===== src/rtl/lq_agen_pkg.sv =====
// lq_agen_pkg: shared types and helpers for the load-queue address-generation stage.
//   - agen_state_e : beat-holding FSM states
//   - size_to_bytes: log2 access size -> byte count, clamped to 16 B
//   - idx_of       : set index of an effective address with optional LSB force
package lq_agen_pkg;

    typedef enum logic [1:0] {
        StIdle,
        StHold1,
        StHold2
    } agen_state_e;

    localparam int unsigned MaxWidth     = 64;
    localparam int unsigned DefLineLog2  = 6;
    localparam int unsigned DefLineBytes = 1 << DefLineLog2;

    // Sizes above 16 B are treated as 16 B.
    function automatic logic [4:0] size_to_bytes(input logic [2:0] size);
        logic [2:0] clamped;
        clamped = (size > 3'd4) ? 3'd4 : size;
        return 5'd1 << clamped;
    endfunction

    // Index = (ea >> line_log2) mod 2^idx_width, LSB ORed with dir_ig.
    // Returned at full width; callers narrow it to their index width.
    function automatic logic [MaxWidth-1:0] idx_of(input logic [MaxWidth-1:0] ea,
                                                   input int unsigned line_log2,
                                                   input int unsigned idx_width,
                                                   input logic dir_ig);
        logic [MaxWidth-1:0] mask;
        mask = (64'd1 << idx_width) - 64'd1;
        return ((ea >> line_log2) & mask) | {63'd0, dir_ig};
    endfunction

endpackage


===== src/rtl/lq_agen_split_if.sv =====
// lq_agen_split_if: request (ex_*) and beat (agen_*) handshakes of the AGEN stage.
//   master : issue/execute side plus beat consumer (drives ex_*, agen_rdy)
//   slave  : the AGEN stage (drives ex_rdy, agen_*)
interface lq_agen_split_if #(
    parameter int unsigned WIDTH     = 64,
    parameter int unsigned IDX_WIDTH = 6
);
    logic                 ex_vld;
    logic                 ex_rdy;
    logic [WIDTH-1:0]     ex_base;
    logic [WIDTH-1:0]     ex_offset;
    logic [2:0]           ex_size;
    logic                 ex_dir_ig;
    logic                 ex_mode64;

    logic                 agen_vld;
    logic                 agen_rdy;
    logic [WIDTH-1:0]     agen_ea;
    logic [IDX_WIDTH-1:0] agen_idx;
    logic [4:0]           agen_bytes;
    logic                 agen_split;
    logic                 agen_last;
    logic                 agen_cout;

    modport master (
        output ex_vld, ex_base, ex_offset, ex_size, ex_dir_ig, ex_mode64, agen_rdy,
        input  ex_rdy, agen_vld, agen_ea, agen_idx, agen_bytes, agen_split, agen_last,
               agen_cout
    );

    modport slave (
        input  ex_vld, ex_base, ex_offset, ex_size, ex_dir_ig, ex_mode64, agen_rdy,
        output ex_rdy, agen_vld, agen_ea, agen_idx, agen_bytes, agen_split, agen_last,
               agen_cout
    );

endinterface


===== src/rtl/lq_agen_add.sv =====
// lq_agen_add: WIDTH-bit adder for effective-address generation.
//   a, b      : operands
//   mode64    : 0 clears sum bits >= 32 (32-bit wrap)
//   sum       : a + b at the selected mode width
//   carry31   : carry out of bit 31
//   carry_top : carry out of bit WIDTH-1
module lq_agen_add #(
    parameter int unsigned WIDTH = 64
) (
    input  logic [WIDTH-1:0] a,
    input  logic [WIDTH-1:0] b,
    input  logic             mode64,
    output logic [WIDTH-1:0] sum,
    output logic             carry31,
    output logic             carry_top
);

    localparam logic [WIDTH-1:0] Mask32 = WIDTH'(64'h0000_0000_FFFF_FFFF);

    logic [WIDTH:0] full;
    logic [32:0]    low;

    assign full      = {1'b0, a} + {1'b0, b};
    assign low       = {1'b0, a[31:0]} + {1'b0, b[31:0]};
    assign carry_top = full[WIDTH];
    assign carry31   = low[32];
    assign sum       = mode64 ? full[WIDTH-1:0] : (full[WIDTH-1:0] & Mask32);

endmodule


===== src/rtl/lq_agen_split.sv =====
// lq_agen_split: load/store address generation with cache-line split sequencing.
//   clk, rst_b : clock, asynchronous active-low reset
//   bus        : slave side of lq_agen_split_if
//                ex_*   request in (base, offset, size, dir_ig, mode64) with ex_vld/ex_rdy
//                agen_* registered beat out (ea, idx, bytes, split, last, cout)
// A request that fits in one line yields one beat; one that crosses a line boundary
// yields a first beat up to the line end and a second, line-aligned beat with the rest.
module lq_agen_split
    import lq_agen_pkg::*;
#(
    parameter int unsigned WIDTH     = 64,
    parameter int unsigned LINE_LOG2 = 6,
    parameter int unsigned IDX_WIDTH = 6
) (
    input logic            clk,
    input logic            rst_b,
    lq_agen_split_if.slave bus
);

    localparam int unsigned LineBytes  = 1 << LINE_LOG2;
    localparam logic [8:0]  LineBytes9 = 9'(LineBytes);

    agen_state_e          state_q, state_d;
    logic [WIDTH-1:0]     ea_q, ea_d;
    logic [IDX_WIDTH-1:0] idx_q, idx_d;
    logic [4:0]           bytes_q, bytes_d;
    logic [4:0]           rem_q, rem_d;
    logic                 split_q, split_d;
    logic                 last_q, last_d;
    logic                 cout_q, cout_d;
    logic                 dir_ig_q, dir_ig_d;
    logic                 mode64_q, mode64_d;

    // base + offset for the incoming request
    logic [WIDTH-1:0] sum;
    logic             sum_c31, sum_ctop;

    lq_agen_add #(
        .WIDTH(WIDTH)
    ) u_add_ea (
        .a        (bus.ex_base),
        .b        (bus.ex_offset),
        .mode64   (bus.ex_mode64),
        .sum      (sum),
        .carry31  (sum_c31),
        .carry_top(sum_ctop)
    );

    // held first-beat ea + its byte count -> next line for the second beat
    logic [WIDTH-1:0] nxt_ea;
    logic             nxt_c31, nxt_ctop;

    lq_agen_add #(
        .WIDTH(WIDTH)
    ) u_add_next (
        .a        (ea_q),
        .b        (WIDTH'(bytes_q)),
        .mode64   (mode64_q),
        .sum      (nxt_ea),
        .carry31  (nxt_c31),
        .carry_top(nxt_ctop)
    );

    logic                 accept, consume;
    logic [4:0]           req_bytes, first_bytes;
    logic [8:0]           line_off, span;
    logic                 needs_split;
    logic                 new_cout, nxt_wrap;
    logic [IDX_WIDTH-1:0] new_idx, nxt_idx;

    assign req_bytes   = size_to_bytes(bus.ex_size);
    assign line_off    = 9'(sum[LINE_LOG2-1:0]);
    assign span        = line_off + 9'(req_bytes);
    assign needs_split = span > LineBytes9;
    // Only meaningful when splitting; then it is strictly below req_bytes.
    assign first_bytes = 5'(LineBytes9 - line_off);
    assign new_cout    = bus.ex_mode64 ? sum_ctop : sum_c31;
    assign new_idx     = IDX_WIDTH'(idx_of(64'(sum), LINE_LOG2, IDX_WIDTH, bus.ex_dir_ig));
    assign nxt_idx     = IDX_WIDTH'(idx_of(64'(nxt_ea), LINE_LOG2, IDX_WIDTH, dir_ig_q));

    // The increment lands on a line boundary, so a mode-width carry and a zero result
    // coincide; either marks the wrap.
    assign nxt_wrap = (mode64_q ? nxt_ctop : nxt_c31) | (nxt_ea == '0);

    // Ready only when no beat is held or the held final beat leaves this cycle.
    assign bus.ex_rdy = (state_q == StIdle) || (last_q && bus.agen_rdy);
    assign accept     = bus.ex_vld && bus.ex_rdy;
    assign consume    = (state_q != StIdle) && bus.agen_rdy;

    always_comb begin
        state_d  = state_q;
        ea_d     = ea_q;
        idx_d    = idx_q;
        bytes_d  = bytes_q;
        rem_d    = rem_q;
        split_d  = split_q;
        last_d   = last_q;
        cout_d   = cout_q;
        dir_ig_d = dir_ig_q;
        mode64_d = mode64_q;

        if (accept) begin
            // Covers both IDLE and a final beat leaving this cycle: no bubble.
            state_d  = StHold1;
            ea_d     = sum;
            idx_d    = new_idx;
            dir_ig_d = bus.ex_dir_ig;
            mode64_d = bus.ex_mode64;
            cout_d   = new_cout;
            split_d  = needs_split;
            last_d   = !needs_split;
            bytes_d  = needs_split ? first_bytes : req_bytes;
            rem_d    = needs_split ? (req_bytes - first_bytes) : 5'd0;
        end else if (consume) begin
            case (state_q)
                StHold1: begin
                    if (last_q) begin
                        state_d = StIdle;
                    end else begin
                        state_d = StHold2;
                        ea_d    = nxt_ea;
                        idx_d   = nxt_idx;
                        bytes_d = rem_q;
                        last_d  = 1'b1;
                        cout_d  = cout_q | nxt_wrap;
                    end
                end
                StHold2: state_d = StIdle;
                default: state_d = StIdle;
            endcase
        end
    end

    always_ff @(posedge clk or negedge rst_b) begin
        if (!rst_b) begin
            state_q  <= StIdle;
            ea_q     <= '0;
            idx_q    <= '0;
            bytes_q  <= '0;
            rem_q    <= '0;
            split_q  <= 1'b0;
            last_q   <= 1'b0;
            cout_q   <= 1'b0;
            dir_ig_q <= 1'b0;
            mode64_q <= 1'b0;
        end else begin
            state_q  <= state_d;
            ea_q     <= ea_d;
            idx_q    <= idx_d;
            bytes_q  <= bytes_d;
            rem_q    <= rem_d;
            split_q  <= split_d;
            last_q   <= last_d;
            cout_q   <= cout_d;
            dir_ig_q <= dir_ig_d;
            mode64_q <= mode64_d;
        end
    end

    assign bus.agen_vld   = (state_q != StIdle);
    assign bus.agen_ea    = ea_q;
    assign bus.agen_idx   = idx_q;
    assign bus.agen_bytes = bytes_q;
    assign bus.agen_split = split_q;
    assign bus.agen_last  = last_q;
    assign bus.agen_cout  = cout_q;

endmodule


===== src/flat_wrapper.sv =====
// flat-port wrapper written by rule: the top's interface ports become plain ports
module lq_agen_split_flat import lq_agen_pkg::*;
#(
    parameter int unsigned WIDTH     = 64,
    parameter int unsigned LINE_LOG2 = 6,
    parameter int unsigned IDX_WIDTH = 6
)
  (clk, rst_b, bus_ex_vld, bus_ex_base, bus_ex_offset, bus_ex_size, bus_ex_dir_ig, bus_ex_mode64, bus_agen_rdy, bus_ex_rdy, bus_agen_vld, bus_agen_ea, bus_agen_idx, bus_agen_bytes, bus_agen_split, bus_agen_last, bus_agen_cout);
  lq_agen_split_if #(.WIDTH(WIDTH), .IDX_WIDTH(IDX_WIDTH)) bus_i ();
  input logic clk;
  input logic rst_b;
  input wire logic [$bits(bus_i.ex_vld)-1:0] bus_ex_vld;
  input wire logic [$bits(bus_i.ex_base)-1:0] bus_ex_base;
  input wire logic [$bits(bus_i.ex_offset)-1:0] bus_ex_offset;
  input wire logic [$bits(bus_i.ex_size)-1:0] bus_ex_size;
  input wire logic [$bits(bus_i.ex_dir_ig)-1:0] bus_ex_dir_ig;
  input wire logic [$bits(bus_i.ex_mode64)-1:0] bus_ex_mode64;
  input wire logic [$bits(bus_i.agen_rdy)-1:0] bus_agen_rdy;
  output wire logic [$bits(bus_i.ex_rdy)-1:0] bus_ex_rdy;
  output wire logic [$bits(bus_i.agen_vld)-1:0] bus_agen_vld;
  output wire logic [$bits(bus_i.agen_ea)-1:0] bus_agen_ea;
  output wire logic [$bits(bus_i.agen_idx)-1:0] bus_agen_idx;
  output wire logic [$bits(bus_i.agen_bytes)-1:0] bus_agen_bytes;
  output wire logic [$bits(bus_i.agen_split)-1:0] bus_agen_split;
  output wire logic [$bits(bus_i.agen_last)-1:0] bus_agen_last;
  output wire logic [$bits(bus_i.agen_cout)-1:0] bus_agen_cout;
  assign bus_i.ex_vld = bus_ex_vld;
  assign bus_i.ex_base = bus_ex_base;
  assign bus_i.ex_offset = bus_ex_offset;
  assign bus_i.ex_size = bus_ex_size;
  assign bus_i.ex_dir_ig = bus_ex_dir_ig;
  assign bus_i.ex_mode64 = bus_ex_mode64;
  assign bus_i.agen_rdy = bus_agen_rdy;
  assign bus_ex_rdy = bus_i.ex_rdy;
  assign bus_agen_vld = bus_i.agen_vld;
  assign bus_agen_ea = bus_i.agen_ea;
  assign bus_agen_idx = bus_i.agen_idx;
  assign bus_agen_bytes = bus_i.agen_bytes;
  assign bus_agen_split = bus_i.agen_split;
  assign bus_agen_last = bus_i.agen_last;
  assign bus_agen_cout = bus_i.agen_cout;
  lq_agen_split #(.WIDTH(WIDTH), .LINE_LOG2(LINE_LOG2), .IDX_WIDTH(IDX_WIDTH)) u_core (.clk(clk), .rst_b(rst_b), .bus(bus_i));
endmodule

===== config.mk =====
export PLATFORM = ihp-sg13g2
export DESIGN_NAME = lq_agen_split_flat
export DESIGN_NICKNAME = d
export VERILOG_FILES = /design/src/rtl/lq_agen_pkg.sv /design/src/rtl/lq_agen_split_if.sv /design/src/rtl/lq_agen_add.sv /design/src/rtl/lq_agen_split.sv /design/src/flat_wrapper.sv
export SDC_FILE = /design/constraint.sdc
export NUM_CORES = 1
export LEC_CHECK = 0
export BUFFER_PORTS_ARGS = -buffer_cell sg13g2_buf_2
export CAP_MARGIN = 20
export CORE_MARGIN = 24
export CORE_UTILIZATION = 55
export DETAILED_ROUTE_END_ITERATION = 12
export PLACE_DENSITY = 0.79
export SLEW_MARGIN = 20
export SYNTH_ARGS = -nofsm -noshare
export SYNTH_HDL_FRONTEND = slang
export SYNTH_SLANG_ARGS = --single-unit

===== constraint.sdc =====
create_clock -name clk -period 2.5 [get_ports clk]
set_input_delay 0 -clock clk [delete_from_list [all_inputs] [get_ports clk]]
set_output_delay 0 -clock clk [all_outputs]
set_load 0.03 [all_outputs]

==> summary by stage, run 1 <==
Timing
The post-layout minimum cycle time is 2.31 ns. For the pin with the worst max-slew slack, the measured transition is 0.483 ns. The final critical-path share of the clock period is 92.2%.

The sum of negative setup slack is 0 ns. The number of pins exceeding their max-slew limit in the final report came to 0. The smallest hold slack is 0.0173 ns.

In this run the tightest slew margin relative to its limit is 80.7%. The final setup skew is 0.00360 ns. The number of max-fanout violations in the final report was 1. Static timing analysis puts the maximum clock frequency at 434 MHz.

The count of final hold-check violations is 0. Setup violations remaining at the end of the flow were counted as 0.

Job
Max-cap violations in this run came to 0.

Yosys
The area share of the largest cell type after synthesis is 23.4%. In this run, synthesis produced a sequential element count of a little over 80. The share of synthesized area occupied by flip-flops and latches is a little under a quarter. The most frequently used flop master after synthesis is dfrbpq_1. The count of warnings emitted by yosys is 1.

By area the synthesized netlist is led by dfrbpq_1 (23%), xnor2_1 (9.3%), o21ai_1 (8.8%), a21oi_1 (5.9%), nor2_1 (5.3%). After technology mapping, the gate count stands at 1407. The cell type with the highest aggregate area in the netlist is dfrbpq_1. A synthesized cell averages 12.0 µm². Summing every instance area after synthesis gives 16900 µm². The netlist uses 36 different library cells. When the netlist entered floorplanning its net count stood at between 1.5k and 2k.

Floorplan
For this configuration, the core starts out at a cell density of between 50% and 60%. The floorplan step defined a core boundary enclosing 29800 µm². The chip width is 223 µm.

The die boundary height is 223 µm. The die covers 49900 µm². The site row count is between 40 and 50.

The number of top-level design ports is 217. The flow inserted 0 tap cells.

Clock tree
At the later pin of the worst-skew pair, clock insertion delay measures 0.29 ns. The number of sinks driven by the clock tree is 81. The tree is rooted in a buf_8. The CTS tree is built. In this run the number of H-tree levels came out at 4. The clock buffer count from CTS is 17.

After clock tree synthesis, the clock-pin slew on the worst setup and hold paths is around 0.030 ns. Counting along the longest clock path gives a buffer depth of 2.

Worst setup path
The critical path startpoint category is a register. The critical path is of the register to register type. The critical path endpoint is u_core.bus.agen_cout$_DFFE_PN0P_. The setup check on the worst reg-to-reg path leaves a slack of ~0.19 ns. The source of the critical timing path is u_core.bus.agen_ea[21]$_DFFE_PN0P_. Data on the critical path arrives at its endpoint at 2.47 ns. Measured in cells, the most critical reg-to-reg path has a length of 13. STA classifies the critical path endpoint as a register.

For the worst setup path, the data required time is 2.67 ns. The endpoint identified for the worst register-to-register timing path is u_core.bus.agen_cout$_DFFE_PN0P_. The top fanout value on the critical path is 6. The startpoint of the most critical register-to-register path is u_core.bus.agen_ea[21]$_DFFE_PN0P_.

Route
The detailed router finished its first iteration with 660 violations. The count of TritonRoute iterations in the first routing pass is 5. The final route contains 10.3k vias. The ratio of routed vias to standard cells is around 6.4. After detailed routing, the average wire length per cell comes to 26.2 µm. The final layout contains routed wiring with a total length of 42.5 mm. The count of nets left with antenna violations once routing finished came out at 0. In the routed design, unresolved DRC markers number 0.

Power and ir drop
For this design the static power due to leakage is between 700 and 800 nW. For this design the ratio of total power to cell area is 308 nW/µm². The design draws just under 0.006 W. The peak supply drop is 28600 µV.

Run status
The final reports fail on max-fanout violations. The flow ran to the end, but the final reports show violations.

Placed design
The detailed placer's ending HPWL is ~35 mm. The number of port buffers is 216. The final estimated routing congestion in global placement is 0.567. In this run, placement finished with an instance count of 1577.

Global route
Global routing used 0.0516% of the available Metal4 tracks. After global routing the overflow that remains totals 0. The via count of the first global-routing pass was a little over 10k.

Entering global routing, the biggest net connects 17 pins. The first global-routing pass estimated 65.8 mm of wire. Metal2 is the most crowded layer.

The Metal2 usage is about a quarter. The initial antenna violation count is 0. The combined global-route utilization of all metal layers is 10.9%. For this run, global-route usage on Metal3 was measured as 18.6%.

Finish
The end-of-flow core utilization is 65.0%. The most common cell after layout, fill and taps aside is buf_2. Compared with the post-synthesis result, the final layout area differs by 14.4%. The filler cells instantiated in the layout total 1622.

0 antenna diodes ended up in the layout. The post-route netlist has between 10% and 20% of its cells at a drive strength greater than 1. In the layout the commonest cells are buf_2 (217), o21ai_1 (165), nor2_1 (121).

The final non-filler cell total is 1620. For this run, the post-layout net count is 1744.

Worst hold path
The class of the tightest hold or removal check is input port to register.
critical path: stages (launching register included):
cell	delay, ns
dfrbpq_1	0.23
nand4_1	0.22
nor4_2	0.22
nand4_1	0.20
nor3_2	0.15
nand2b_1	0.16
nor2_2	0.15
nand2_2	0.10
or2_1	0.15
a221oi_1	0.16
nand3_1	0.13
o21ai_1	0.11
nand4_1	0.12
a21oi_1	0.09
sequential cells by signal, indices dropped and copies added (netlist names):
signal                 flops
u_core.bus.agen_ea        60
u_core.bus.agen_bytes      5
u_core.bus.agen_idx        5
u_core.rem_q               4
u_core.state_q             2
u_core.bus.agen_cout       1
u_core.bus.agen_last       1
u_core.bus.agen_split      1
u_core.dir_ig_q            1
u_core.mode64_q            1
cells by family (layout without fill, tap and decap cells):
group | count (synthesis) | in the layout | synth area share, %
multiplexers | 9 | 9 | 0.965
flip-flops | 81 | 81 | 23.4
XOR/XNOR | 167 | 167 | 14.3
buffers and inverters | 199 | 412 | 8.74
AO/OA/AOI/OAI | 381 | 381 | 22.6
AND/OR/NAND/NOR | 570 | 570 | 29.9
per-layer routing:
metal / wire [µm] / vias to the layer above
Metal5: 14 / -
Metal4: 1220 / 3
Metal2: 21100 / 4760
Metal3: 20200 / 248
Metal1: - / 5310
power breakdown:
part / switching, W / internal [W] / total (W)
logic: 0.00129 / 0.000778 / 0.00207
registers: 0.000290 / 0.00218 / 0.00247
clock network: 0.000446 / 0.000975 / 0.00142
total: 0.00203 / 0.00394 / 0.00596
metrics by stage:
step	setup WS, ns	instance area [µm²]
2_1_floorplan	0.175	16900
4_1_cts	0.0942	19300
6_report	0.195	19400
3_3_place_gp	0.223	18400
5_1_grt	-0.000904	19400
3_5_place_dp	0.120	18400
synthesized netlist by cell type, types with 2 or more instances:
cell	n
nor3_1	56
nor4_2	2
nand3_1	55
and4_1	6
o21ai_1	165
nor4_1	32
buf_8	6
a221oi_1	32
buf_1	83
nand2_1	121
a21oi_1	110
and3_2	3
nor2_1	123
a22oi_1	37
and2_1	35
nand2b_1	23
nor2b_1	18
nand3b_1	4
buf_4	5
buf_2	25
nor3_2	4
dfrbpq_1	81
or4_1	5
or3_1	9
xnor2_1	109
and3_1	14
mux2_1	9
nand2_2	3
or2_1	34
xor2_1	58
inv_1	80
nor2_2	3
a21o_1	36
nand4_1	19
layout make-up:
type                            count  area [µm²]  share of cell area, %
Clock buffer                       17         749                   3.87
Clock inverter                     15        81.6                  0.421
Inverter                           80         435                   2.25
Multi-Input combinational cell   1127       11500                   59.4
Sequential cell                    81        3970                   20.5
Timing Repair Buffer              300        2630                   13.6
worst min path at each step:
stage                          startpoint                            endpoint  depth (start not counted)
after global placement       bus_agen_rdy       u_core.state_q[1]$_DFFE_PN0P_                          2
after CTS                 bus_ex_base[11]  u_core.bus.agen_ea[11]$_DFFE_PN0P_                          4
after detailed placement     bus_agen_rdy       u_core.state_q[1]$_DFFE_PN0P_                          2
after global routing      bus_ex_base[11]  u_core.bus.agen_ea[11]$_DFFE_PN0P_                          4
after floorplan              bus_agen_rdy       u_core.state_q[1]$_DFFE_PN0P_                          1
final                     bus_ex_base[11]  u_core.bus.agen_ea[11]$_DFFE_PN0P_                          4
timing repair:
item / CTS / global route
setup buffers: 0 / 6
gates resized for setup: 0 / 8
hold buffers: 5 / 0
setup endpoints to repair: 0 / 1
hold endpoints to repair: 9 / 0
Power figures use the tool's default switching activity.
==> inputs of run 2 (changes only) <==
--- a/config.mk
+++ b/config.mk
@@ -5,12 +5,13 @@
 export SDC_FILE = /design/constraint.sdc
 export NUM_CORES = 1
 export LEC_CHECK = 0
+export ABC_AREA = 1
 export BUFFER_PORTS_ARGS = -buffer_cell sg13g2_buf_2
 export CAP_MARGIN = 20
 export CORE_MARGIN = 24
 export CORE_UTILIZATION = 55
 export DETAILED_ROUTE_END_ITERATION = 12
-export PLACE_DENSITY = 0.79
+export PLACE_DENSITY = 0.8
 export SLEW_MARGIN = 20
 export SYNTH_ARGS = -nofsm -noshare
 export SYNTH_HDL_FRONTEND = slang
==> summary by stage, run 2 <==
Yosys
The number of library cell types mapped by synthesis is 30 (-17%). The mapped cell area is 15500 µm² (-8.5%). The area share of the largest cell type after synthesis is 25.6% (+2.2 points). Ranked by instance count, the synthesized netlist is headed by nand2_1 (296), inv_1 (236), nor2_1 (195). The count of warnings emitted by yosys was 1 (unchanged).

The gate count after technology mapping is 1457 (+3.6%). The share of synthesized area occupied by flip-flops and latches is 25.6% (+2.2 points). In the synthesized netlist the dominant register cell turns out to be dfrbpq_1. The synthesized net count is 1594 (+3.2%).

The flop and latch count out of synthesis is 81 (unchanged). By instance count, the leading cell after synthesis is nand2_1. In the post-synthesis netlist, the biggest area contributors are dfrbpq_1 (26%), nand2_1 (14%), nor2_1 (9.1%), inv_1 (8.3%), a21oi_1 (7.8%). The mean instance size in the synthesized netlist is 10.6 µm² (-12%).

Of all cell types, the one taking the most synthesized area is dfrbpq_1.

Clock tree
The root buffer cell is buf_8. The clock buffer count from CTS is 17 (unchanged). The clock slew at the register clock pins of the worst setup and hold paths came to 0.03 ns (about the same).

The deepest level of the CTS H-tree came to 4 (unchanged). The maximum count of clock buffers along a single path is 2 (unchanged). The later-pin clock latency in the skew report is 0.31 ns (+0.02 ns). The CTS tree is built. The number of sinks driven by the clock tree is 81 (unchanged).

Finish
The flip-flop count of the largest register after layout is 60 (unchanged). The area taken by multi-input logic gates was 10500 µm² (-9.0%). The share of final-layout standard cells stronger than drive strength 1 is 21.4% (+5.4 points). The net count of the finished layout is 2212 (+27%). Leaving out fill and tap cells, the most frequent cell in the layout is buf_1. In the layout the commonest cells are buf_1 (384), buf_2 (250), inv_1 (242). The number of filler instances in the final layout is 1182 (-27%). The area taken by flip-flops and latches is 3970 µm² (about the same).

Compared with the post-synthesis result, the final layout area differs by 40.8%. The total inserted antenna cells was 0 (unchanged).

Floorplan
The site row count came to 43 (-4.4%). The number of top-level design ports came to 217 (unchanged). The number of well taps is 0 (unchanged).

The die boundary height came to 216 µm (-3.4%). The chip width came to 216 µm (-3.4%). The initial standard-cell utilization of the core is 56.9% (+0.069 points). The placeable core region was 27200 µm² (-8.6%). The die area is 46600 µm² (-6.7%).

Placed design
The pre-CTS worst setup slack is -1.28 ns (-1.40 ns). The final estimated routing congestion in global placement was 0.571 (+0.69%). The number of port buffers came to 216 (unchanged). The detailed placer's ending HPWL was 35.8 mm (+1.2%).

Global route
The via count of the first global-routing pass was 11.8k (+16%). The largest net degree at the start of global routing is 17 (unchanged). The global-route wire length before repair came to 74.5 mm (+13%). The combined global-route utilization of all metal layers is 13.7% (+2.7 points). The initial antenna violation count is 0 (unchanged). The total overflow reported by the global router is 0 (unchanged).

Timing
The number of pins exceeding their max-slew limit in the final report is 0 (unchanged). The final critical-path share of the clock period is 170% (+78 points). Setup repair after global routing could not meet its margin everywhere. The relative slew slack was 88.7% (+8.0 points). The number of max-fanout violations in the final report is 1 (unchanged).

The sum of negative setup slack is -42.30 ns (-42.30 ns). The slew at the pin with the worst max-slew slack is 0.283 ns (-0.200 ns). The post-layout minimum cycle time is 4.24 ns (+1.94 ns). The final setup skew is 0.0108 ns (+0.00724 ns). The number of failing setup endpoints in the final timing report came to 46 (+46). The highest achievable clock rate is 236 MHz (-46%). The count of final hold-check violations is 0 (unchanged).

The final worst slack is -1.74 ns (-1.94 ns).

Route
The wire length per cell is 23.3 µm (-11%). The count of TritonRoute iterations in the first routing pass is 5 (unchanged). The ratio of routed vias to standard cells is 5.79 (-9.1%). The detailed-route wire length was 48.7 mm (+15%). The count of unresolved DRC violations after routing is 0 (unchanged). The number of vias in the routed layout is 12.1k (+17%). The initial detailed-routing violation count came to 898 (+36%). The number of antenna-violating nets in the routed design was 0 (unchanged).

Power and ir drop
The reported leakage power is 489 nW (-35%). The peak supply drop is 7660 µV (-73%). The cell area power density came to 311 nW/µm² (+0.91%). The post-route total power is 0.00677 W (+14%).

Worst setup path
The slowest stage of the critical path belongs to the cell nor4_1. Among cell families on the critical path, the largest total delay comes from simple AND/OR/NAND/NOR gates. The worst path arrival time is 4.43 ns (+1.96 ns). The category of the critical setup timing path is register to register. STA classifies the critical path startpoint as a register. The top fanout value on the critical path is 2 (-4). The biggest cell delay along the critical path came to 0.24 ns (about the same). STA classifies the critical path endpoint as a register. The worst endpoint required time was 2.68 ns (about the same). The cell that appears most often on the critical path is buf_1. The sum of buffers and inverters on the critical path is 12 (+12).

Worst hold path
The class of the tightest hold or removal check is input port to register.

Run status
The checks that failed: max-fanout violations, negative setup slack. The run finished, with violations left.

Job
The max-capacitance violation count is 0 (unchanged).
==> run 2: tightest hold or removal path, stage by stage <==
cell and delay, ns:
buf_2 0.06, nor2_1 0.08, nor2_1 0.07, nand2_1 0.04
a22oi_1 0.05
==> run 2: layout make-up <==
cell class,instances,share of cell area [%]
multi-input cells,1095,48.0
repair buffers,642,23.9
flip-flops and latches,81,18.2
inverters,238,6.05
clock buffers,17,3.44
clock inverters,15,0.374
==> run 2: final timing paths <==
kind / start / cells after the start / slack [ns] / to
max: u_core.bus.agen_ea[1]$_DFFE_PN0P_ / 35 / -1.74 / u_core.bus.agen_cout$_DFFE_PN0P_
min reg2reg: u_core.state_q[1]$_DFFE_PN0P_ / 2 / 0.32 / u_core.state_q[1]$_DFFE_PN0P_
min in group asynchronous: rst_b / 2 / 0.34 / u_core.bus.agen_bytes[1]$_DFFE_PN0P_
max reg2reg: u_core.bus.agen_ea[1]$_DFFE_PN0P_ / 35 / -1.74 / u_core.bus.agen_cout$_DFFE_PN0P_
max in group asynchronous: rst_b / 5 / 1.40 / u_core.bus.agen_ea[49]$_DFFE_PN0P_
min: bus_ex_base[31] / 5 / 0.03 / u_core.bus.agen_ea[31]$_DFFE_PN0P_
==> run 2: logic make-up (layout without fill, tap and decap cells) <==
family | Yosys count | after routing | synth area share (%)
buf+inv | 281 | 912 | 10.4
xor+xnor | 82 | 82 | 7.69
flops | 81 | 81 | 25.6
simple gates | 727 | 727 | 38.0
compound gates | 286 | 286 | 18.2
==> run 2: timing repair <==
action | CTS | global route
hold buffers | 4 | 0
pin swaps | 31 | 56
endpoints found under the setup margin | 43 | 50
endpoints found under the hold margin | 7 | 0
setup buffers | 144 | 53
resized for setup | 55 | 80
==> run 2: stage by stage <==
stage / hold slack, ns / cell area, µm² / instances / utilization, %
floorplan: 0.0813 / 15700 / 1457 / -
global placement: 0.162 / 19500 / 1933 / 71.7
detailed placement: 0.167 / 19500 / 1933 / 71.7
CTS: 0.0116 / 21700 / 2103 / 79.5
global route: 0.0423 / 21800 / 2088 / 80.1
finish: 0.0268 / 21800 / 2088 / 80.1
==> run 2: per-layer routing <==
metal | share of wire, % | track usage, % | wire length [µm] | vias up
Metal1 | - | - | - | 5998
Metal2 | 48 | 33.7 | 23200 | 5414
Metal3 | 42 | 20.4 | 20600 | 674
Metal4 | 10 | 2.29 | 4900 | 7
Metal5 | 0.10 | 0 | 50 | -
==> run 2: power by group <==
group | internal [W] | total [W] | switching (W)
combinational | 0.00107 | 0.00285 | 0.00178
clock | 0.000976 | 0.00144 | 0.000462
sequential | 0.00223 | 0.00249 | 0.000260
total | 0.00427 | 0.00677 | 0.00250
==> inputs of run 3 (changes only) <==
--- a/config.mk
+++ b/config.mk
@@ -8,7 +8,7 @@
 export ABC_AREA = 1
 export BUFFER_PORTS_ARGS = -buffer_cell sg13g2_buf_2
 export CAP_MARGIN = 20
-export CORE_MARGIN = 24
+export CORE_MARGIN = 20
 export CORE_UTILIZATION = 55
 export DETAILED_ROUTE_END_ITERATION = 12
 export PLACE_DENSITY = 0.8
==> summary by stage, run 3 (synthesis gave the netlist of run 2 again) <==
Worst setup path
On the critical path the largest part of the delay comes from simple AND/OR/NAND/NOR gates. On the critical path, the stage with the largest delay is an instance of nand4_1. The worst endpoint required time was 2.68 ns (about the same). The sum of buffers and inverters on the critical path is 18 (+6). The startpoint of the most critical register-to-register path is u_core.bus.agen_ea[1]$_DFFE_PN0P_. The top fanout value on the critical path is 3 (+1). The category of the critical setup timing path is register to register.

The number of cells traversed by the worst register-to-register path came to 53 (+51%). The source of the critical timing path is u_core.bus.agen_ea[1]$_DFFE_PN0P_. In this design, the critical path's most frequently occurring cell is buf_1. The biggest cell delay along the critical path was 0.20 ns (-0.04 ns). The worst path arrival time was 4.61 ns (+0.18 ns).

The minimum setup slack among reg-to-reg paths is -1.93 ns (-0.18 ns). The endpoint identified for the worst register-to-register timing path is u_core.bus.agen_cout$_DFFE_PN0P_. The worst setup path is captured at a register.

The critical path startpoint category is a register.

Worst hold path
The number of instances on the worst hold path is 5 (unchanged). In this run the most critical hold path is launched from bus_ex_size[0]. The tightest min-delay check is of the input port to register type. For hold timing, the worst endpoint is u_core.bus.agen_bytes[1]$_DFFE_PN0P_.

Clock tree
The clock slew at the register clock pins of the worst setup and hold paths is 0.03 ns (about the same). The deepest level of the CTS H-tree is 4 (unchanged). The clock buffer count from CTS is 17 (unchanged). The later-pin clock latency in the skew report came to 0.30 ns (about the same). The number of sinks driven by the clock tree came to 81 (unchanged).

The maximum count of clock buffers along a single path came to 2 (unchanged). The root buffer cell is buf_8. TritonCTS built the clock tree.

Finish
The top cell types in the final layout, fill and taps aside, are buf_1 (423), inv_1 (245), buf_2 (239). The net count of the finished layout is 2240 (+1.3%). The final non-filler cell total came to 2116 (+1.3%). The end-of-flow core utilization is 80.5% (+0.46 points). The most common cell after layout, fill and taps aside is buf_1. Relative to the synthesized area, the layout overhead comes to 41.6%. The total inserted antenna cells is 0 (unchanged).

The flip-flop count of the largest register after layout is 60 (unchanged). The share of final-layout standard cells stronger than drive strength 1 was 19.9% (-1.5 points). The number of filler instances in the final layout is 1112 (-5.9%).

Route
The initial detailed-routing violation count is 922 (+2.7%). The detailed-routed wire length on Metal3 came to 21.1 mm (+2.4%). The total length of routed Metal4 wires is 7.28 mm (+49%). The number of vias in the routed layout is 12.7k (+4.8%). The count of TritonRoute iterations in the first routing pass came to 5 (unchanged). The ratio of routed vias to standard cells is 5.99 (+3.4%). The number of antenna-violating nets in the routed design came to 0 (unchanged). The wire length per cell came to 24.1 µm (+3.2%). The detailed-route wire length is 51.0 mm (+4.6%). The routed length on Metal2 came to 22.5 mm (-3.0%). The count of unresolved DRC violations after routing is 0 (unchanged).

Power and ir drop
The peak supply drop is 5280 µV (-31%). The cell area power density is 308 nW/µm² (-0.84%). The post-route total power is 0.00675 W (-0.27%). The reported leakage power is 497 nW (+1.5%).

Timing
The final worst slack is -1.93 ns (-0.182 ns). The number of failing setup endpoints in the final timing report is 49 (+6.5%). The number of max-fanout violations in the final report is 1 (unchanged). The post-layout minimum cycle time is 4.43 ns (+0.182 ns). The relative slew slack was 84.1% (-4.6 points). The final setup skew is 0.0142 ns (+0.00338 ns). The number of pins exceeding their max-slew limit in the final report is 0 (unchanged). The count of final hold-check violations was 0 (unchanged). The highest achievable clock rate is 226 MHz (-4.1%). The final critical-path share of the clock period is 177% (+7.3 points). Setup repair after global routing could not meet its margin everywhere. The slew at the pin with the worst max-slew slack was 0.399 ns (+0.116 ns).

Global route
The via count of the first global-routing pass came to 11.5k (-2.6%). The largest net degree at the start of global routing is 17 (unchanged). The combined global-route utilization of all metal layers is 14.0% (+0.32 points).

The global-route wire length before repair is 71.4 mm (-4.2%). The total overflow reported by the global router is 0 (unchanged). The initial antenna violation count is 0 (unchanged).

Floorplan
The initial standard-cell utilization of the core came to 56.9% (unchanged). The number of top-level design ports is 217 (unchanged). The chip width is 208 µm (-3.7%). The placeable core region is 27200 µm² (unchanged).

The site row count is 43 (unchanged). The die boundary height is 208 µm (-3.7%). The die area is 43200 µm² (-7.3%). The number of well taps came to 0 (unchanged).

Run status
The flow ran to the end, but the final reports show violations. The checks that failed: max-fanout violations, negative setup slack.

Job
The max-capacitance violation count is 0 (unchanged).

Placed design
The pre-CTS worst setup slack is -1.37 ns (-0.0981 ns). The detailed placer's ending HPWL is 34.7 mm (-3.0%). The number of cells in the design after placement was 1936 (+0.16%).

The final estimated routing congestion in global placement is 0.555 (-2.8%). The number of port buffers is 216 (unchanged).
## run 3: cell count changes in the layout (fill, tap and decap cells not counted), sizes merged
| cell | change |
|---|---|
| buf | +28 |
## run 3: tightest hold or removal path: stages
cell     delay (ns)
buf_2          0.08
nand2_1        0.05
a21oi_1        0.06
o21ai_1        0.05
a22oi_1        0.06
## run 3: through the flow
step	setup TNS (ns)	cell area, µm²	hold slack [ns]
2_1_floorplan	-25.66	15700	0.0813
3_3_place_gp	-23.34	19600	0.165
3_5_place_dp	-31.33	19600	0.165
4_1_cts	-32.37	21300	0.0163
5_1_grt	-57.88	21900	0.0208
6_report	-47.80	21900	0.0324
## run 3: per-layer routing
layer   track usage, %  share of wire [%]
Metal2            33.4                 44
Metal5               0               0.21
Metal3            21.8                 41
Metal4            2.19                 14
## run 3: report_power, final
group	switching, W	internal [W]
sequential	0.000260	0.00223
clock	0.000479	0.000976
combinational	0.00178	0.00103
total	0.00252	0.00424
## run 3: final cells by class
cell class	instances	area, µm²	share of cell area (%)
flip-flops and latches	81	3970	18.1
inverters	238	1310	5.97
repair buffers	670	5400	24.6
multi-input cells	1095	10400	47.5
clock inverters	15	81.6	0.372
clock buffers	17	749	3.42
## run 3: repair_timing
| action | in CTS | in global routing |
|---|---|---|
| pin swaps | 23 | 60 |
| hold buffers | 4 | 0 |
| gates resized for setup | 33 | 73 |
| setup endpoints to repair | 43 | 49 |
| setup buffers | 96 | 88 |
| hold endpoints to repair | 10 | 0 |
## run 3: how the worst max path moves through the flow
stage                     cells after the start                                to  slack (ns)
after floorplan                              43  u_core.bus.agen_cout$_DFFE_PN0P_       -1.39
after global placement                       42  u_core.bus.agen_cout$_DFFE_PN0P_       -1.06
after detailed placement                     42  u_core.bus.agen_cout$_DFFE_PN0P_       -1.37
after CTS                                    43  u_core.bus.agen_cout$_DFFE_PN0P_       -1.35
after global routing                         43  u_core.bus.agen_cout$_DFFE_PN0P_       -2.14
final                                        53  u_core.bus.agen_cout$_DFFE_PN0P_       -1.93
